## src/rtl/seq_gen_pkg.sv

```systemverilog
// seq_gen_pkg
//   Shared types and constants for the serial pattern transmitter and the
//   detector benches that consume its output.
//   - state_t       : transmitter FSM states (prefixed to stay clear of the
//                     GAP parameter name used by the top module)
//   - DEF_*         : default parameter values
//   - PAT_0011      : reference pattern for the 0011 sequence detector
package seq_gen_pkg;

    typedef enum logic [1:0] {
        ST_IDLE  = 2'd0,
        ST_SHIFT = 2'd1,
        ST_GAP   = 2'd2
    } state_t;

    localparam int         DEF_WIDTH      = 4;
    localparam int         DEF_CNT_W      = 8;
    localparam logic       DEF_IDLE_LEVEL = 1'b1;
    localparam logic [3:0] PAT_0011       = 4'b0011;

endpackage

```

## src/rtl/seq_gen_piso.sv

```systemverilog
// seq_gen_piso
//   WIDTH-bit parallel-in serial-out shift register, MSB first.
//   Ports:
//     clk   : rising-edge clock
//     rst   : asynchronous active-high reset (clears the register)
//     load  : capture din (takes priority over shift)
//     shift : shift left by one, zero-filling the LSB
//     din   : parallel load value
//     msb   : current MSB of the register
module seq_gen_piso #(
    parameter int WIDTH = 4
) (
    input  logic             clk,
    input  logic             rst,
    input  logic             load,
    input  logic             shift,
    input  logic [WIDTH-1:0] din,
    output logic             msb
);

    logic [WIDTH-1:0] shift_reg;

    always_ff @(posedge clk or posedge rst) begin
        if (rst) begin
            shift_reg <= '0;
        end else if (load) begin
            shift_reg <= din;
        end else if (shift) begin
            shift_reg <= {shift_reg[WIDTH-2:0], 1'b0};
        end
    end

    assign msb = shift_reg[WIDTH-1];

endmodule

```

## src/rtl/seq_gen_serial_tx.sv

```systemverilog
// seq_gen_serial_tx
//   Serial pattern transmitter feeding the w input of a sequence detector.
//   A pattern word is accepted on start && ready and shifted out MSB-first,
//   repeated count times (0 means once) with GAP idle cycles between repeats.
//   Ports:
//     Clock   : rising-edge clock
//     Reset   : asynchronous active-high reset
//     start   : transmit request, accepted when ready is high
//     data    : pattern word, captured on acceptance
//     count   : repeat count, captured on acceptance
//     ready   : high only while idle
//     w       : serial bit to the detector (IDLE_LEVEL when not transmitting)
//     w_valid : high while w carries a pattern bit
//     done    : one-cycle pulse in the first idle cycle after the last bit
module seq_gen_serial_tx
    import seq_gen_pkg::*;
#(
    parameter int   WIDTH      = DEF_WIDTH,
    parameter int   CNT_W      = DEF_CNT_W,
    parameter int   GAP        = 0,
    parameter logic IDLE_LEVEL = DEF_IDLE_LEVEL
) (
    input  logic             Clock,
    input  logic             Reset,
    input  logic             start,
    input  logic [WIDTH-1:0] data,
    input  logic [CNT_W-1:0] count,
    output logic             ready,
    output logic             w,
    output logic             w_valid,
    output logic             done
);

    localparam int BIT_W = $clog2(WIDTH);
    localparam int GAP_W = (GAP > 1) ? $clog2(GAP) : 1;

    state_t           state, state_nxt;
    logic [BIT_W-1:0] bit_cnt, bit_nxt;
    logic [CNT_W-1:0] rep_cnt, rep_nxt;
    logic [GAP_W-1:0] gap_cnt, gap_nxt;
    logic [WIDTH-1:0] hold_reg;
    logic [WIDTH-1:0] load_val;
    logic             load, shift, done_nxt, msb;

    always_comb begin
        state_nxt = state;
        bit_nxt   = bit_cnt;
        rep_nxt   = rep_cnt;
        gap_nxt   = gap_cnt;
        load      = 1'b0;
        shift     = 1'b0;
        done_nxt  = 1'b0;
        // The first load takes the live input; repeats reload the held copy.
        load_val  = (state == ST_IDLE) ? data : hold_reg;

        case (state)
            ST_IDLE: begin
                if (start && ready) begin
                    load      = 1'b1;
                    rep_nxt   = (count == '0) ? CNT_W'(1) : count;
                    bit_nxt   = BIT_W'(WIDTH - 1);
                    state_nxt = ST_SHIFT;
                end
            end
            ST_SHIFT: begin
                if (bit_cnt == '0) begin
                    if (rep_cnt > CNT_W'(1)) begin
                        rep_nxt = rep_cnt - CNT_W'(1);
                        load    = 1'b1;
                        bit_nxt = BIT_W'(WIDTH - 1);
                        if (GAP != 0) begin
                            gap_nxt   = GAP_W'(GAP - 1);
                            state_nxt = ST_GAP;
                        end
                    end else begin
                        state_nxt = ST_IDLE;
                        done_nxt  = 1'b1;
                    end
                end else begin
                    shift   = 1'b1;
                    bit_nxt = bit_cnt - BIT_W'(1);
                end
            end
            ST_GAP: begin
                // Shift register was already reloaded on entry to GAP.
                if (gap_cnt == '0) begin
                    state_nxt = ST_SHIFT;
                end else begin
                    gap_nxt = gap_cnt - GAP_W'(1);
                end
            end
            default: begin
                state_nxt = ST_IDLE;
            end
        endcase
    end

    always_ff @(posedge Clock or posedge Reset) begin
        if (Reset) begin
            state   <= ST_IDLE;
            bit_cnt <= '0;
            rep_cnt <= '0;
            gap_cnt <= '0;
            ready   <= 1'b1;
            w_valid <= 1'b0;
            done    <= 1'b0;
        end else begin
            state   <= state_nxt;
            bit_cnt <= bit_nxt;
            rep_cnt <= rep_nxt;
            gap_cnt <= gap_nxt;
            ready   <= (state_nxt == ST_IDLE);
            w_valid <= (state_nxt == ST_SHIFT);
            done    <= done_nxt;
        end
    end

    // Pattern copy used for repeats; pure data, so no reset.
    always_ff @(posedge Clock) begin
        if (state == ST_IDLE && start && ready) begin
            hold_reg <= data;
        end
    end

    seq_gen_piso #(
        .WIDTH(WIDTH)
    ) u_piso (
        .clk  (Clock),
        .rst  (Reset),
        .load (load),
        .shift(shift),
        .din  (load_val),
        .msb  (msb)
    );

    // w is a select between two flops (w_valid and the shift-register MSB),
    // so it has no combinational path from any input.
    assign w = w_valid ? msb : IDLE_LEVEL;

endmodule

```

## config.mk

```make
export PLATFORM = ihp-sg13g2
export DESIGN_NAME = seq_gen_serial_tx
export DESIGN_NICKNAME = d
export VERILOG_FILES = /design/src/rtl/seq_gen_pkg.sv /design/src/rtl/seq_gen_piso.sv /design/src/rtl/seq_gen_serial_tx.sv
export SDC_FILE = /design/constraint.sdc
export NUM_CORES = 1
export LEC_CHECK = 0
export BUFFER_PORTS_ARGS = -buffer_cell sg13g2_buf_2
export CELL_PAD_IN_SITES_DETAIL_PLACEMENT = 0
export CELL_PAD_IN_SITES_GLOBAL_PLACEMENT = 1
export CORE_MARGIN = 25
export CORE_UTILIZATION = 40
export DETAILED_ROUTE_END_ITERATION = 7
export HOLD_SLACK_MARGIN = 0.15
export PLACE_DENSITY = 0.75
export SYNTH_ARGS = -nofsm -noshare
export SYNTH_HDL_FRONTEND = slang
export SYNTH_SLANG_ARGS = --single-unit
```

## constraint.sdc

```tcl
create_clock -name Clock -period 0.9 [get_ports Clock]
set_input_delay 0 -clock Clock [delete_from_list [all_inputs] [get_ports Clock]]
set_output_delay 0 -clock Clock [all_outputs]
set_load 0.05 [all_outputs]
```

# Yosys cells after proc, flatten, opt, wreduce, memory -nomap -nowiden
# Index checks and enable logic that the tools add are counted.
[classes] add_sub_neg=3 n_lt_le_gt_ge=1 eq_ne=7 n_mux=28 reduce_logical=11
[op_table] op="two-way mux 8 bit" count=4
[op_table] op="one-hot mux 8 bit (2 select lines)" count=1
[op_table] op="two-way mux 2 bit" count=7
[op_table] op="two-way mux 4 bit" count=3
[op_table] op="two-way mux 1 bit" count=10
[op_table] op="greater-than comparator 8 x 1 -> 1 bit (second input constant)" count=1
[op_table] op="zero test 8 bit" count=1
[op_table] op="subtractor 8 x 1 -> 8 bit (second input constant)" count=1
[op_table] op="zero test 2 bit" count=3
[op_table] op="one-hot mux 2 bit (3 select lines)" count=1
[op_table] op="equality test 2 x 1 -> 1 bit (second input constant)" count=2
[op_table] op="!= test 2 bit (second input constant)" count=2
[op_table] op="one-hot mux 2 bit (2 select lines)" count=1
[op_table] op="AND reduction 4 bit" count=1
[op_table] op="nonzero test 2 bit" count=2
[op_table] op="logical AND 1 bit" count=3
[op_table] op="!= test 3 bit (second input constant)" count=1
[op_table] op="AND reduction 3 bit" count=1
[op_table] op="equality test 2 bit (second input constant)" count=1
[op_table] op="!= test 2 x 1 -> 1 bit (second input constant)" count=1
[op_table] op="one-hot mux 1 bit (2 select lines)" count=1
[op_table] op="subtractor 2 x 1 -> 2 bit (second input constant)" count=1
[op_table] op="subtractor 1 bit (second input constant)" count=1
[totals] regBits=24 in_bits=15 out_inout_bits=4 elab_cells=59

# Logic depth before layout (Yosys ltp)
# Gate-level depths: netlist of run 1.
[depth] depth_word=5 ltp_mapped=8 mapped_depth_nobuf=5

# Modules after synthesis
# Synthesis of run 1 repeated with hierarchy kept, for this count alone.
[hier_totals] cells_unflattened=125 area_unflattened_um2=2173.4
[by_module_without_submodules] mod="seq_gen_serial_tx" instances=1 cells_each=111 area_each_um2=1837.7 seq_area_each_um2=832.8
[by_module_without_submodules] mod="seq_gen_piso" instances=1 cells_each=14 area_each_um2=335.7 seq_area_each_um2=196.0

# Worst setup path after synthesis of run 1
# OpenSTA, ideal clock, no wires.
[synth_path] kind="register to register" startpoint="register state[0]" endpoint="register u_piso.shift_reg[1]" setup_ns=0.128 arrival_time_ns=1.002 required_time_ns=0.772 slack_ns=-0.229 path_stages_with_launch=8 n_path_buf=2 synth_period_minus_slack_ns=1.129 cell_sequence="dfrbpq_1 buf_16 inv_4 and3_1 buf_4 o21ai_1 a22oi_1 o21ai_1"
[synth_via] elab_chain_cells=3 word_cells_on_any_way=7 classes_between="eq/ne: 1; mux: 4; reduce/logical: 2"
[synth_lines] element="from (decl)" line="seq_gen_serial_tx.sv:37" rtl="state_t state, state_nxt;"
[synth_lines] element="from (signal assigned)" line="seq_gen_serial_tx.sv:108" rtl="state <= state_nxt;"
[synth_lines] element="equality test 2 x 1 -> 1 bit / zero test 2 bit (equally long branches)" line="seq_gen_serial_tx.sv:56, seq_gen_serial_tx.sv:54"
[synth_lines] element="one-hot mux 1 bit (2 select lines), or another cell as far along" line="seq_gen_serial_tx.sv:56" rtl="case (state)"
[synth_lines] element="two-way mux 4 bit / nonzero test 2 bit (equally long branches)"
[synth_lines] element="to (signal assigned)" line="seq_gen_piso.sv:27" rtl="shift_reg <= din;"
[synth_lines] element="to (signal assigned)" line="seq_gen_piso.sv:29" rtl="shift_reg <= {shift_reg[WIDTH-2:0], 1'b0};"
[synth_lines] element="to (decl)" line="seq_gen_piso.sv:21" rtl="logic [WIDTH-1:0] shift_reg;"
# Parallel ways exist; a longest one is shown, timed or not.
# A chain may end at the register's enable or synchronous reset.

# Final worst setup path of run 1
[layout_path] startpoint="register rep_cnt[1]" endpoint="register u_piso.shift_reg[3]"
[layout_via] elab_chain_cells=5 word_cells_on_any_way=6 classes_between="order compare: 1; mux: 4; reduce/logical: 1"
[layout_lines] element="from (decl)" line="seq_gen_serial_tx.sv:39" rtl="logic [CNT_W-1:0] rep_cnt, rep_nxt;"
[layout_lines] element="from (signal assigned)" line="seq_gen_serial_tx.sv:110" rtl="rep_cnt <= rep_nxt;"
[layout_lines] element="greater-than comparator 8 x 1 -> 1 bit (*)" line="seq_gen_serial_tx.sv:67" rtl="if (rep_cnt > CNT_W'(1)) begin"
[layout_lines] element="two-way mux 1 bit (*)" line="seq_gen_serial_tx.sv:67"
[layout_lines] element="two-way mux 1 bit (*)" line="seq_gen_serial_tx.sv:66" rtl="if (bit_cnt == '0) begin"
[layout_lines] element="one-hot mux 1 bit (2 select lines) (*)" line="seq_gen_serial_tx.sv:56"
[layout_lines] element="two-way mux 4 bit / nonzero test 2 bit (equally long branches)"
# Every way passes the cells marked *; elsewhere a longest branch is shown, timed or not.

==> flow_summary.toml, run 1 <==
[outcome]
outcome = "finished, violations left"
violations = "setup timing"

[yosys]
area_of_the_mapped_netlist_um2 = 2050
distinct_cell_type_count_after_synthesis = 31
ys.warnings.count = 1
synth.ff_latch_count = 21
post_synth.cell_area_avg_um2 = 17.4
synth_top_cell_area_share = 0.502
synth.most_common_cell = "sg13g2_dfrbpq_1"
synthDominantAreaCellType = "sg13g2_dfrbpq_1"
ys_top_cells_by_count = "sg13g2_dfrbpq_1 (21), sg13g2_o21ai_1 (15), sg13g2_a21oi_1 (8), sg13g2_inv_1 (8)"
dominantRegCellSynth = "sg13g2_dfrbpq_1"
netlist_top_cells_area = "sg13g2_dfrbpq_1 (50%), sg13g2_o21ai_1 (6.6%), sg13g2_mux2_1 (5.3%)"
cells_after_synth = 118
yosysSeqAreaShare = 0.502

[floorplan]
floorplan.die.width_um = 122
placement_rows = 18
die_area_um2 = 14800
initial_core_util = 0.424
num_io_pins = 19
die_h_um = 122
taps = 0
coreArea_um2 = 4830

[layout]
finish.cell_count_without_fillers = 197
finalCoreUtilization = 0.583
finish.net_count = 211
antennaDiodeCount = 0
final_layout_size_suffix_gt1_frac = 0.234
fin_area_um2 = 2820
largest_register_ff_count = 8
syn_to_final_growth_pct = 37.3

[route]
detail_route.first_pass.iterations = 4
wirelength_um = 4280
postRouteAntennaNets = 0
dr.first_iter.drc_count = 51
vias_per_cell = 5.48
post-route-drc-count = 0
detail_route.wl_per_cell_um = 21.7
vias = 1079

[critical_path]
highest_cell_delay_on_the_worst_timing_path_ns = 0.21
ff2ff_path_depth = 6
cp.buffers_inverters = 1
worst_path_dominant_cell_family = "simple AND/OR/NAND/NOR gates"
path_depth = 6
worst-endpoint-required_ns = 0.97
crit_path_start_kind = "flop"
timing.critical_path.to_type = "flop"
crit_type = "reg -> reg"
crit_arrival_ns = 1.11
largest_driver_fanout_on_the_critical_path = 6
crit_path_cell_trace = "nor3_2 -> nand4_1 -> o21ai_1 -> buf_1 -> nand2_1 -> nand3_1"
critical-path-slowest-cell = "sg13g2_dfrbpq_1"

[clock_tree]
cts_buffer_count = 5
clk_latency_ns = 0.19
clk_pin_slew_ns = 0.04
clock-sinks = 21
cts_root_buffer = "sg13g2_buf_4"
cts_max_level = 2
clock_tree_from_tritoncts = "built"
cts-root-to-sink-buffers = 2

[flow_run]
max_cap_viol = 0

[sta]
drv_fanout = 0
setup-violations-final = 16
fmax_mhz = 959
finalWorstSetupSlack_ns = -0.143
unrepaired_setup_endpoints_after_global_routing = "yes"
max_slew.worst_pin.slew_ns = 0.247
max_slew_margin = 0.901
layout_min_cycle_time_ns = 1.04
report.final.hold_viol_count = 0
timing.final.max_slew_violations = 0
fin_crit_sh = 1.16
skew_ns = 0.00384

[place]
buffer_ports.inserted = 18
place_inst = 172
placedInstanceArea_um2 = 2450
hpwlAfterDp_um = 3310
globalplace.congestion = 0.446

[global_route]
global_route_wire_length_before_repair_um = 6670
largest_net_degree_at_the_start_of_global_routing = 9
grt_antenna_before_repair = 0
global_route.overflow_total = 0
grt_usage = 0.0425
via_count_of_the_first_global_routing_pass = 1122

[pwr]
vdd_ir_drop_max_mv = 11.9
static-leakage-power_nw = 143
comb_power_share = 0.380
seq_power_share = 0.510
pwrdens_nw_per_um2 = 1390
share_clk_of_total_power = 0.110
p_int_mw = 2.74
p_total_mw = 3.91
netSwitchingPower_mw = 1.17
power_switching_share = 0.299

[worst_hold_path]
timing.hold.worst.class = "in -> async"
==> logic make-up (layout without fill, tap and decap cells) <==
family	Yosys count	in the layout	share of synthesized area
buf+inv	15	91	0.0779
mux	6	6	0.0531
other cells	1	4	0.00354
compound gates	35	35	0.172
flops	21	21	0.502
simple gates	40	40	0.192
==> placed cells by master (no fill, tap or decap) <==
master and count:
sg13g2_buf_1 37, sg13g2_nand3_1 7, sg13g2_dlygate4sd3_1 12, sg13g2_nor3_2 1, sg13g2_or4_1 1, sg13g2_nand2_1 6
sg13g2_nor2b_1 4, sg13g2_a21o_1 3, sg13g2_nor4_1 1, sg13g2_nor2_1 4, sg13g2_buf_8 2, sg13g2_buf_4 6
sg13g2_nand2b_1 4, sg13g2_and2_1 1, sg13g2_inv_2 2, sg13g2_buf_2 22, sg13g2_nor4_2 2, sg13g2_a22oi_1 7
sg13g2_nor2_2 3, sg13g2_mux2_1 6, sg13g2_nand3b_1 1, sg13g2_tiehi 4, sg13g2_a21oi_2 3, sg13g2_a221oi_1 1
sg13g2_a21oi_1 6, sg13g2_nor3_1 2, sg13g2_dfrbpq_1 18, sg13g2_and3_1 1, sg13g2_nand4_1 1, sg13g2_nand2_2 1
sg13g2_inv_1 9, sg13g2_o21ai_1 15, sg13g2_inv_8 1, sg13g2_dfrbpq_2 3
==> routing by layer <==
metal,wire length [um],vias up,track usage
Metal1,-,587,-
Metal2,2430,475,0.112
Metal3,1750,17,0.0637
Metal4,95,0,0
Metal5,0,-,0
==> worst reg2reg max path: stages (launching register included) <==
cell	delay, ns
sg13g2_dfrbpq_1	0.21
sg13g2_nor3_2	0.16
sg13g2_nand4_1	0.18
sg13g2_o21ai_1	0.16
sg13g2_buf_1	0.13
sg13g2_nand2_1	0.05
sg13g2_nand3_1	0.03
==> worst paths after layout <==
| check | start | end | slack (ns) |
|---|---|---|---|
| worst min register to register | u_piso.shift_reg[3]$_DFFE_PP0P_ | u_piso.shift_reg[3]$_DFFE_PP0P_ | 0.31 |
| worst max-delay path | rep_cnt[1]$_DFFE_PP0P_ | u_piso.shift_reg[3]$_DFFE_PP0P_ | -0.14 |
| min in group Clock | start | rep_cnt[6]$_DFFE_PP0P_ | 0.20 |
| max in group asynchronous | Reset | rep_cnt[0]$_DFFE_PP0P_ | 0.36 |
| worst max register to register | rep_cnt[1]$_DFFE_PP0P_ | u_piso.shift_reg[3]$_DFFE_PP0P_ | -0.14 |
| worst min-delay path | Reset | bit_cnt[0]$_DFFE_PP0P_ | 0.16 |
==> power groups by stage <==
stage | registers [mW] | clock network (mW) | logic, mW
final | 1.99 | 0.429 | 1.48
after detailed placement | 2.01 | 0 | 1.32
after floorplan | 2.02 | 0 | 0.889
after global placement | 1.98 | 0 | 1.31
after CTS | 1.99 | 0.446 | 1.45
after global routing | 2.03 | 0.496 | 1.63
==> repair_timing <==
action                                 in CTS  in global routing
setup buffers                               4                  2
endpoints found under the hold margin      16                  0
gates resized for setup                     7                  3
setup endpoints to repair                  15                 17
hold buffers                               12                  0
pin swaps                                   5                  8
==> stage by stage <==
step | setup TNS, ns | hold WS (ns) | setup slack (ns)
floorplan | -1.18 | 0.110 | -0.125
global placement | -0.441 | 0.200 | -0.0794
detailed placement | -0.971 | 0.203 | -0.146
CTS | -1.08 | 0.156 | -0.139
global route | -2.04 | 0.161 | -0.205
finish | -1.02 | 0.164 | -0.143
==> area by class of cell <==
type / instances / area, um^2
inverters: 9 / 65.3
clock buffers: 5 / 72.6
multi-input cells: 81 / 873
clock inverters: 3 / 16.3
repair buffers: 74 / 726
fillers: 272 / 2020
tie cells: 4 / 29.0
flip-flops and latches: 21 / 1030
Power figures use the tool's default switching activity.
==> inputs of run 2 (changes only) <==
--- a/config.mk
+++ b/config.mk
@@ -5,11 +5,12 @@
 export SDC_FILE = /design/constraint.sdc
 export NUM_CORES = 1
 export LEC_CHECK = 0
+export ABC_AREA = 1
 export BUFFER_PORTS_ARGS = -buffer_cell sg13g2_buf_2
 export CELL_PAD_IN_SITES_DETAIL_PLACEMENT = 0
 export CELL_PAD_IN_SITES_GLOBAL_PLACEMENT = 1
 export CORE_MARGIN = 25
-export CORE_UTILIZATION = 40
+export CORE_UTILIZATION = 39
 export DETAILED_ROUTE_END_ITERATION = 7
 export HOLD_SLACK_MARGIN = 0.15
 export PLACE_DENSITY = 0.75
==> run 2 against run 1 <==
Against the previous run: highest routed layer unchanged; largest cell class is now multi-input combinational cells; non-clock buffer count shrank 17; area after synthesis grew 6.3%; clock power is essentially flat; first-iteration DRC count grew 3.9%; sequential power is essentially flat; final area grew 5.3%; combinational power grew 19%; critical endpoint is now rep_cnt[1]$_DFFE_PP0P_; cell count grew 12%; sequential share of layout area shrank 1.7 points; fmax grew 14%; the run still ends with setup timing unresolved.
==> flow_summary.toml, run 2 <==
[clock_tree]
cts_max_level = 2
clk_pin_slew_ns = 0.04
cts-root-to-sink-buffers = 2
clock-sinks = 21
cts_buffer_count = 5
clock_tree_from_tritoncts = "built"
cts_root_buffer = "sg13g2_buf_4"
clk_latency_ns = 0.19

[global_route]
grt_usage = 0.0404
grt_antenna_before_repair = 0
largest_net_degree_at_the_start_of_global_routing = 9
global_route.overflow_total = 0
via_count_of_the_first_global_routing_pass = 1164
global_route_wire_length_before_repair_um = 6990

[sta]
max_slew_margin = 0.927
layout_min_cycle_time_ns = 0.916
report.final.hold_viol_count = 0
final.hold.worst_slack_ns = 0.172
skew_ns = 0.00564
fin_crit_sh = 1.02
unrepaired_setup_endpoints_after_global_routing = "yes"
drv_fanout = 0
timing.final.max_slew_violations = 0
finalWorstSetupSlack_ns = -0.0158
max_slew.worst_pin.slew_ns = 0.182
setup-violations-final = 4
fmax_mhz = 1090
total_negative_slack_ns = -0.0394

[place]
globalplace.congestion = 0.467
hpwlAfterDp_um = 3200
buffer_ports.inserted = 18
placedInstanceArea_um2 = 2530
place_inst = 195

[layout]
fin_area_um2 = 2960
register_area_um2 = 1040
fillCellCount = 321
largest_register_ff_count = 8
finish.cell_count_without_fillers = 220
syn_to_final_growth_pct = 36.1
layout_common_cells = "sg13g2_nand2_1 (30), sg13g2_buf_2 (25), sg13g2_inv_1 (19)"
multiInputGateArea_um2 = 1050
finish.net_count = 234
final_layout_size_suffix_gt1_frac = 0.386
mostFrequentLayoutCell = "sg13g2_nand2_1"
antennaDiodeCount = 0

[route]
vias = 1113
post-route-drc-count = 0
postRouteAntennaNets = 0
detail_route.first_pass.iterations = 4
metal4_wire_length_um = 39
wl_metal3_um = 1660
wirelength_um = 4270
drt-metal2-wl_um = 2570
dr.first_iter.drc_count = 53
vias_per_cell = 5.06
detail_route.wl_per_cell_um = 19.4

[pwr]
p_total_mw = 4.20
netSwitchingPower_mw = 1.36
p_int_mw = 2.84
pwrdens_nw_per_um2 = 1420
power_switching_share = 0.323
seq_power_share = 0.480
static-leakage-power_nw = 162
share_clk_of_total_power = 0.102
vdd_ir_drop_max_mv = 8.90
comb_power_share = 0.418

[yosys]
synthDominantAreaCellType = "sg13g2_dfrbpq_1"
area_of_the_mapped_netlist_um2 = 2180
synth_top_cell_area_share = 0.472
netlist_top_cells_area = "sg13g2_dfrbpq_1 (47%), sg13g2_nand2_1 (13%), sg13g2_o21ai_1 (7.1%)"
ys.warnings.count = 1
ys_top_cells_by_count = "sg13g2_nand2_1 (38), sg13g2_dfrbpq_1 (21), sg13g2_o21ai_1 (17), sg13g2_inv_1 (16), sg13g2_nor2_1 (13)"
yosysSeqAreaShare = 0.472
dominantRegCellSynth = "sg13g2_dfrbpq_1"
cells_after_synth = 155
synth.ff_latch_count = 21
synth.most_common_cell = "sg13g2_nand2_1"
post_synth.cell_area_avg_um2 = 14.1
distinct_cell_type_count_after_synthesis = 24

[flow_run]
max_cap_viol = 0

[worst_hold_path]
timing.hold.worst.class = "in -> reg"

[outcome]
outcome = "finished, violations left"
violations = "setup timing"

[critical_path]
largest_driver_fanout_on_the_critical_path = 6
crit_type = "reg -> reg"
timing.critical_path.to_type = "flop"
crit_path_start_kind = "flop"
worst-endpoint-required_ns = 0.97
crit_arrival_ns = 0.99

[floorplan]
floorplan.die.width_um = 125
coreArea_um2 = 5310
die_area_um2 = 15600
die_h_um = 125
placement_rows = 19
initial_core_util = 0.410
taps = 0
num_io_pins = 19
## run 2: worst max-delay path, cell delays in order (launching register included)
cell             delay [ns]
sg13g2_dfrbpq_2        0.20
sg13g2_nor2_2          0.07
sg13g2_nand2_2         0.05
sg13g2_nor2_2          0.09
sg13g2_nor2b_2         0.05
sg13g2_nor2_2          0.14
sg13g2_nor2_2          0.08
sg13g2_o21ai_1         0.06
sg13g2_nand2b_2        0.05
## run 2: cell families (layout without fill, tap and decap cells)
kind of cell	Yosys count	count (layout)	share of synthesized area
AOI/OAI and AO/OA	24	24	0.103
buffers and inverters	24	86	0.0783
DFF	21	21	0.472
muxes	1	1	0.00833
other	1	4	0.00333
and+or+nand+nor	84	84	0.335
## run 2: area by class of cell
| class | count | share of cell area |
|---|---|---|
| clock inverter | 3 | 0.00551 |
| multi-input combinational | 109 | 0.355 |
| timing repair buffer | 57 | 0.211 |
| inverter | 21 | 0.0441 |
| tie | 4 | 0.00979 |
| sequential | 21 | 0.351 |
| clock buffer | 5 | 0.0245 |
## run 2: final timing paths
check | startpoint | end | slack [ns] | cells after the start
max in group asynchronous | Reset | rep_cnt[6]$_DFFE_PP0P_ | 0.16 | 4
worst min-delay path | start | state[0]$_DFF_PP0_ | 0.17 | 4
worst max-delay path | rep_cnt[5]$_DFFE_PP0P_ | rep_cnt[1]$_DFFE_PP0P_ | -0.02 | 8
min in group asynchronous | Reset | bit_cnt[1]$_DFFE_PP0P_ | 0.53 | 3
worst max register to register | rep_cnt[5]$_DFFE_PP0P_ | rep_cnt[1]$_DFFE_PP0P_ | -0.02 | 8
worst min register to register | u_piso.shift_reg[3]$_DFFE_PP0P_ | u_piso.shift_reg[3]$_DFFE_PP0P_ | 0.30 | 2
## run 2: what timing repair did
| action | in CTS | in global routing |
|---|---|---|
| gates cloned | 0 | 0 |
| setup buffers | 1 | 3 |
| endpoints found under the hold margin | 14 | 0 |
| resized for setup | 8 | 22 |
| hold buffers | 13 | 0 |
| setup endpoints to repair | 10 | 13 |
| pin swaps | 3 | 14 |
## run 2: metrics by stage
step	utilization	worst slack (ns)
floorplan	-	-0.00883
finish	0.558	-0.0158
global placement	0.476	-0.0539
CTS	0.538	-0.00237
detailed placement	0.476	-0.0274
global route	0.558	-0.0807
## run 2: power by group through the flow
stage / sequential [mW] / combinational, mW / clock, mW
after floorplan: 2.01 / 1.04 / 0
after global placement: 1.99 / 1.51 / 0
after detailed placement: 2.01 / 1.50 / 0
after CTS: 2.00 / 1.59 / 0.441
after global routing: 2.05 / 1.95 / 0.489
final: 2.01 / 1.76 / 0.429
## run 2: metal layers
metal	vias to the layer above	track usage	share of wire
Metal2	480	0.109	0.60
Metal4	0	0	0.0091
Metal5	-	0	0
Metal3	8	0.0586	0.39
Metal1	625	-	-
==> inputs of run 3 (changes only) <==
--- a/config.mk
+++ b/config.mk
@@ -6,14 +6,14 @@
 export NUM_CORES = 1
 export LEC_CHECK = 0
 export ABC_AREA = 1
-export BUFFER_PORTS_ARGS = -buffer_cell sg13g2_buf_2
+export BUFFER_PORTS_ARGS = -buffer_cell sg13g2_buf_4
 export CELL_PAD_IN_SITES_DETAIL_PLACEMENT = 0
 export CELL_PAD_IN_SITES_GLOBAL_PLACEMENT = 1
 export CORE_MARGIN = 25
-export CORE_UTILIZATION = 39
+export CORE_UTILIZATION = 43
 export DETAILED_ROUTE_END_ITERATION = 7
 export HOLD_SLACK_MARGIN = 0.15
-export PLACE_DENSITY = 0.75
+export PLACE_DENSITY = 0.78
 export SYNTH_ARGS = -nofsm -noshare
 export SYNTH_HDL_FRONTEND = slang
 export SYNTH_SLANG_ARGS = --single-unit
==> constraint.sdc (replaced) <==
create_clock -name Clock -period 1.04 [get_ports Clock]
set_input_delay 0 -clock Clock [delete_from_list [all_inputs] [get_ports Clock]]
set_output_delay 0 -clock Clock [all_outputs]
set_load 0.05 [all_outputs]
==> run 3 against run 2 <==
Against the previous run: the flow now finishes without violations; register-to-register slack improved by 0.09 ns; sequential share of layout area rose by 1.2 points; flip-flop and latch count did not move; combinational power fell by 27%; final area fell by 3.7%; clock power fell by 11%.
==> flow_summary.toml, run 3 (synthesis gave the netlist of run 2 again) <==
[pwr]
share_clk_of_total_power = 0.112
power_switching_share = 0.320
pwrdens_nw_per_um2 = 1190
comb_power_share = 0.380
vdd_ir_drop_max_mv = 14.3
netSwitchingPower_mw = 1.09
static-leakage-power_nw = 138
p_int_mw = 2.32
seq_power_share = 0.507

[layout]
layout_common_cells = "sg13g2_nand2_1 (37), sg13g2_buf_4 (23), sg13g2_inv_1 (19)"
antennaDiodeCount = 0
mostFrequentLayoutCell = "sg13g2_nand2_1"
final_layout_size_suffix_gt1_frac = 0.271
finish.net_count = 224
finalCoreUtilization = 0.594
largest_register_ff_count = 8
syn_to_final_growth_pct = 31.0

[sta]
layout_min_cycle_time_ns = 0.970
skew_ns = 0.00305
timing.final.max_slew_violations = 0
fin_crit_sh = 0.932
unrepaired_setup_endpoints_after_global_routing = "yes"
drv_fanout = 0
report.final.hold_viol_count = 0
finalWorstSetupSlack_ns = 0.0703
fmax_mhz = 1030
max_slew.worst_pin.slew_ns = 0.189
max_slew_margin = 0.925
setup-violations-final = 0

[global_route]
global_route_wire_length_before_repair_um = 6570
largest_net_degree_at_the_start_of_global_routing = 9
grt_antenna_before_repair = 0
global_route.overflow_total = 0
via_count_of_the_first_global_routing_pass = 1096
grt_usage = 0.0419

[clock_tree]
cts_max_level = 2
clk_pin_slew_ns = 0.04
cts_root_buffer = "sg13g2_buf_4"
clock_tree_from_tritoncts = "built"
clk_latency_ns = 0.19
clock-sinks = 21
cts_buffer_count = 5
cts-root-to-sink-buffers = 2

[place]
hpwlAfterDp_um = 3110
buffer_ports.inserted = 18
dp_slack_ns = 0.0298
globalplace.congestion = 0.474

[floorplan]
die_area_um2 = 14700
num_io_pins = 19
die_h_um = 121
initial_core_util = 0.454
floorplan.die.width_um = 121
placement_rows = 18
taps = 0
coreArea_um2 = 4800

[worst_hold_path]
timing.hold.worst.class = "in -> async"

[route]
postRouteAntennaNets = 0
wl_metal3_um = 1720
detail_route.wl_per_cell_um = 19.6
vias_per_cell = 5.08
drt-metal2-wl_um = 2250
wirelength_um = 4110
metal4_wire_length_um = 138
vias = 1067
post-route-drc-count = 0
dr.first_iter.drc_count = 37
top_signal_layer_used = "Metal4"
detail_route.first_pass.iterations = 4

[critical_path]
crit_arrival_ns = 1.05
cp-startpoint = "state[0]$_DFF_PP0_"
crit_type = "reg -> reg"
crit_path_start_kind = "flop"
worst-endpoint-required_ns = 1.12
timing.critical_path.to_type = "flop"
reg2reg_from = "state[0]$_DFF_PP0_"
largest_driver_fanout_on_the_critical_path = 8

[outcome]
outcome = "complete, no violations"

[flow_run]
max_cap_viol = 0
## run 3: cell count changes in the layout (fill, tap and decap cells not counted), moves of 5 or more
cell,delta
sg13g2_nor2_2,-5
sg13g2_nand2_1,+7
sg13g2_buf_4,+16
sg13g2_nor2_1,+5
sg13g2_nand2_2,-7
sg13g2_buf_2,-22
## run 3: final timing paths
kind	endpoint	slack, ns	depth (start not counted)
worst max-delay path	rep_cnt[7]$_DFFE_PP0P_	0.07	7
worst min-delay path	u_piso.shift_reg[0]$_DFFE_PP0P_	0.16	2
worst max register to register	rep_cnt[7]$_DFFE_PP0P_	0.07	7
worst min register to register	u_piso.shift_reg[3]$_DFFE_PP0P_	0.29	2
max in group asynchronous	bit_cnt[0]$_DFFE_PP0P_	0.63	3
min in group Clock	u_piso.shift_reg[3]$_DFFE_PP0P_	0.29	2
## run 3: layer usage
layer   up-vias  global-route usage
Metal3       21              0.0641
Metal5        -                   0
Metal1      604                   -
Metal4        0                   0
Metal2      442               0.109
## run 3: stage by stage
step	area, um^2	instances	hold WS, ns	power, mW	setup TNS, ns
finish	2850	210	0.158	3.41	0
global route	2850	210	0.155	3.65	-0.00477
CTS	2810	205	0.155	3.35	0
detailed placement	2500	184	0.198	2.93	0
global placement	2500	184	0.192	2.93	0
floorplan	2200	158	0.123	2.63	0
## run 3: cell type report
class                      instances  area [um^2]
tie                                4         29.0
inverter                          21          131
sequential                        21         1030
multi-input combinational        109          976
clock buffer                       5         72.6
fill                             273         1950
timing repair buffer              47          595
clock inverter                     3         16.3
## run 3: power by group through the flow
| stage | registers, mW | logic [mW] | clock network (mW) |
|---|---|---|---|
| global route | 1.76 | 1.47 | 0.427 |
| CTS | 1.72 | 1.24 | 0.392 |
| global placement | 1.73 | 1.20 | 0 |
| floorplan | 1.73 | 0.898 | 0 |
| detailed placement | 1.74 | 1.20 | 0 |
| finish | 1.73 | 1.29 | 0.383 |
## run 3: critical path, cell delays in order (launching register included)
cell,delay [ns]
sg13g2_dfrbpq_1,0.21
sg13g2_inv_4,0.06
sg13g2_nor3_2,0.14
sg13g2_nor2b_2,0.17
sg13g2_nor2_2,0.10
sg13g2_a21oi_1,0.10
sg13g2_nand2_1,0.06
sg13g2_nand2_1,0.03
## run 3: timing repair
action	in CTS	in global routing
hold endpoints to repair	15	0
gates resized for setup	0	6
hold buffers	13	0
setup buffers	0	5
endpoints found under the setup margin	0	8
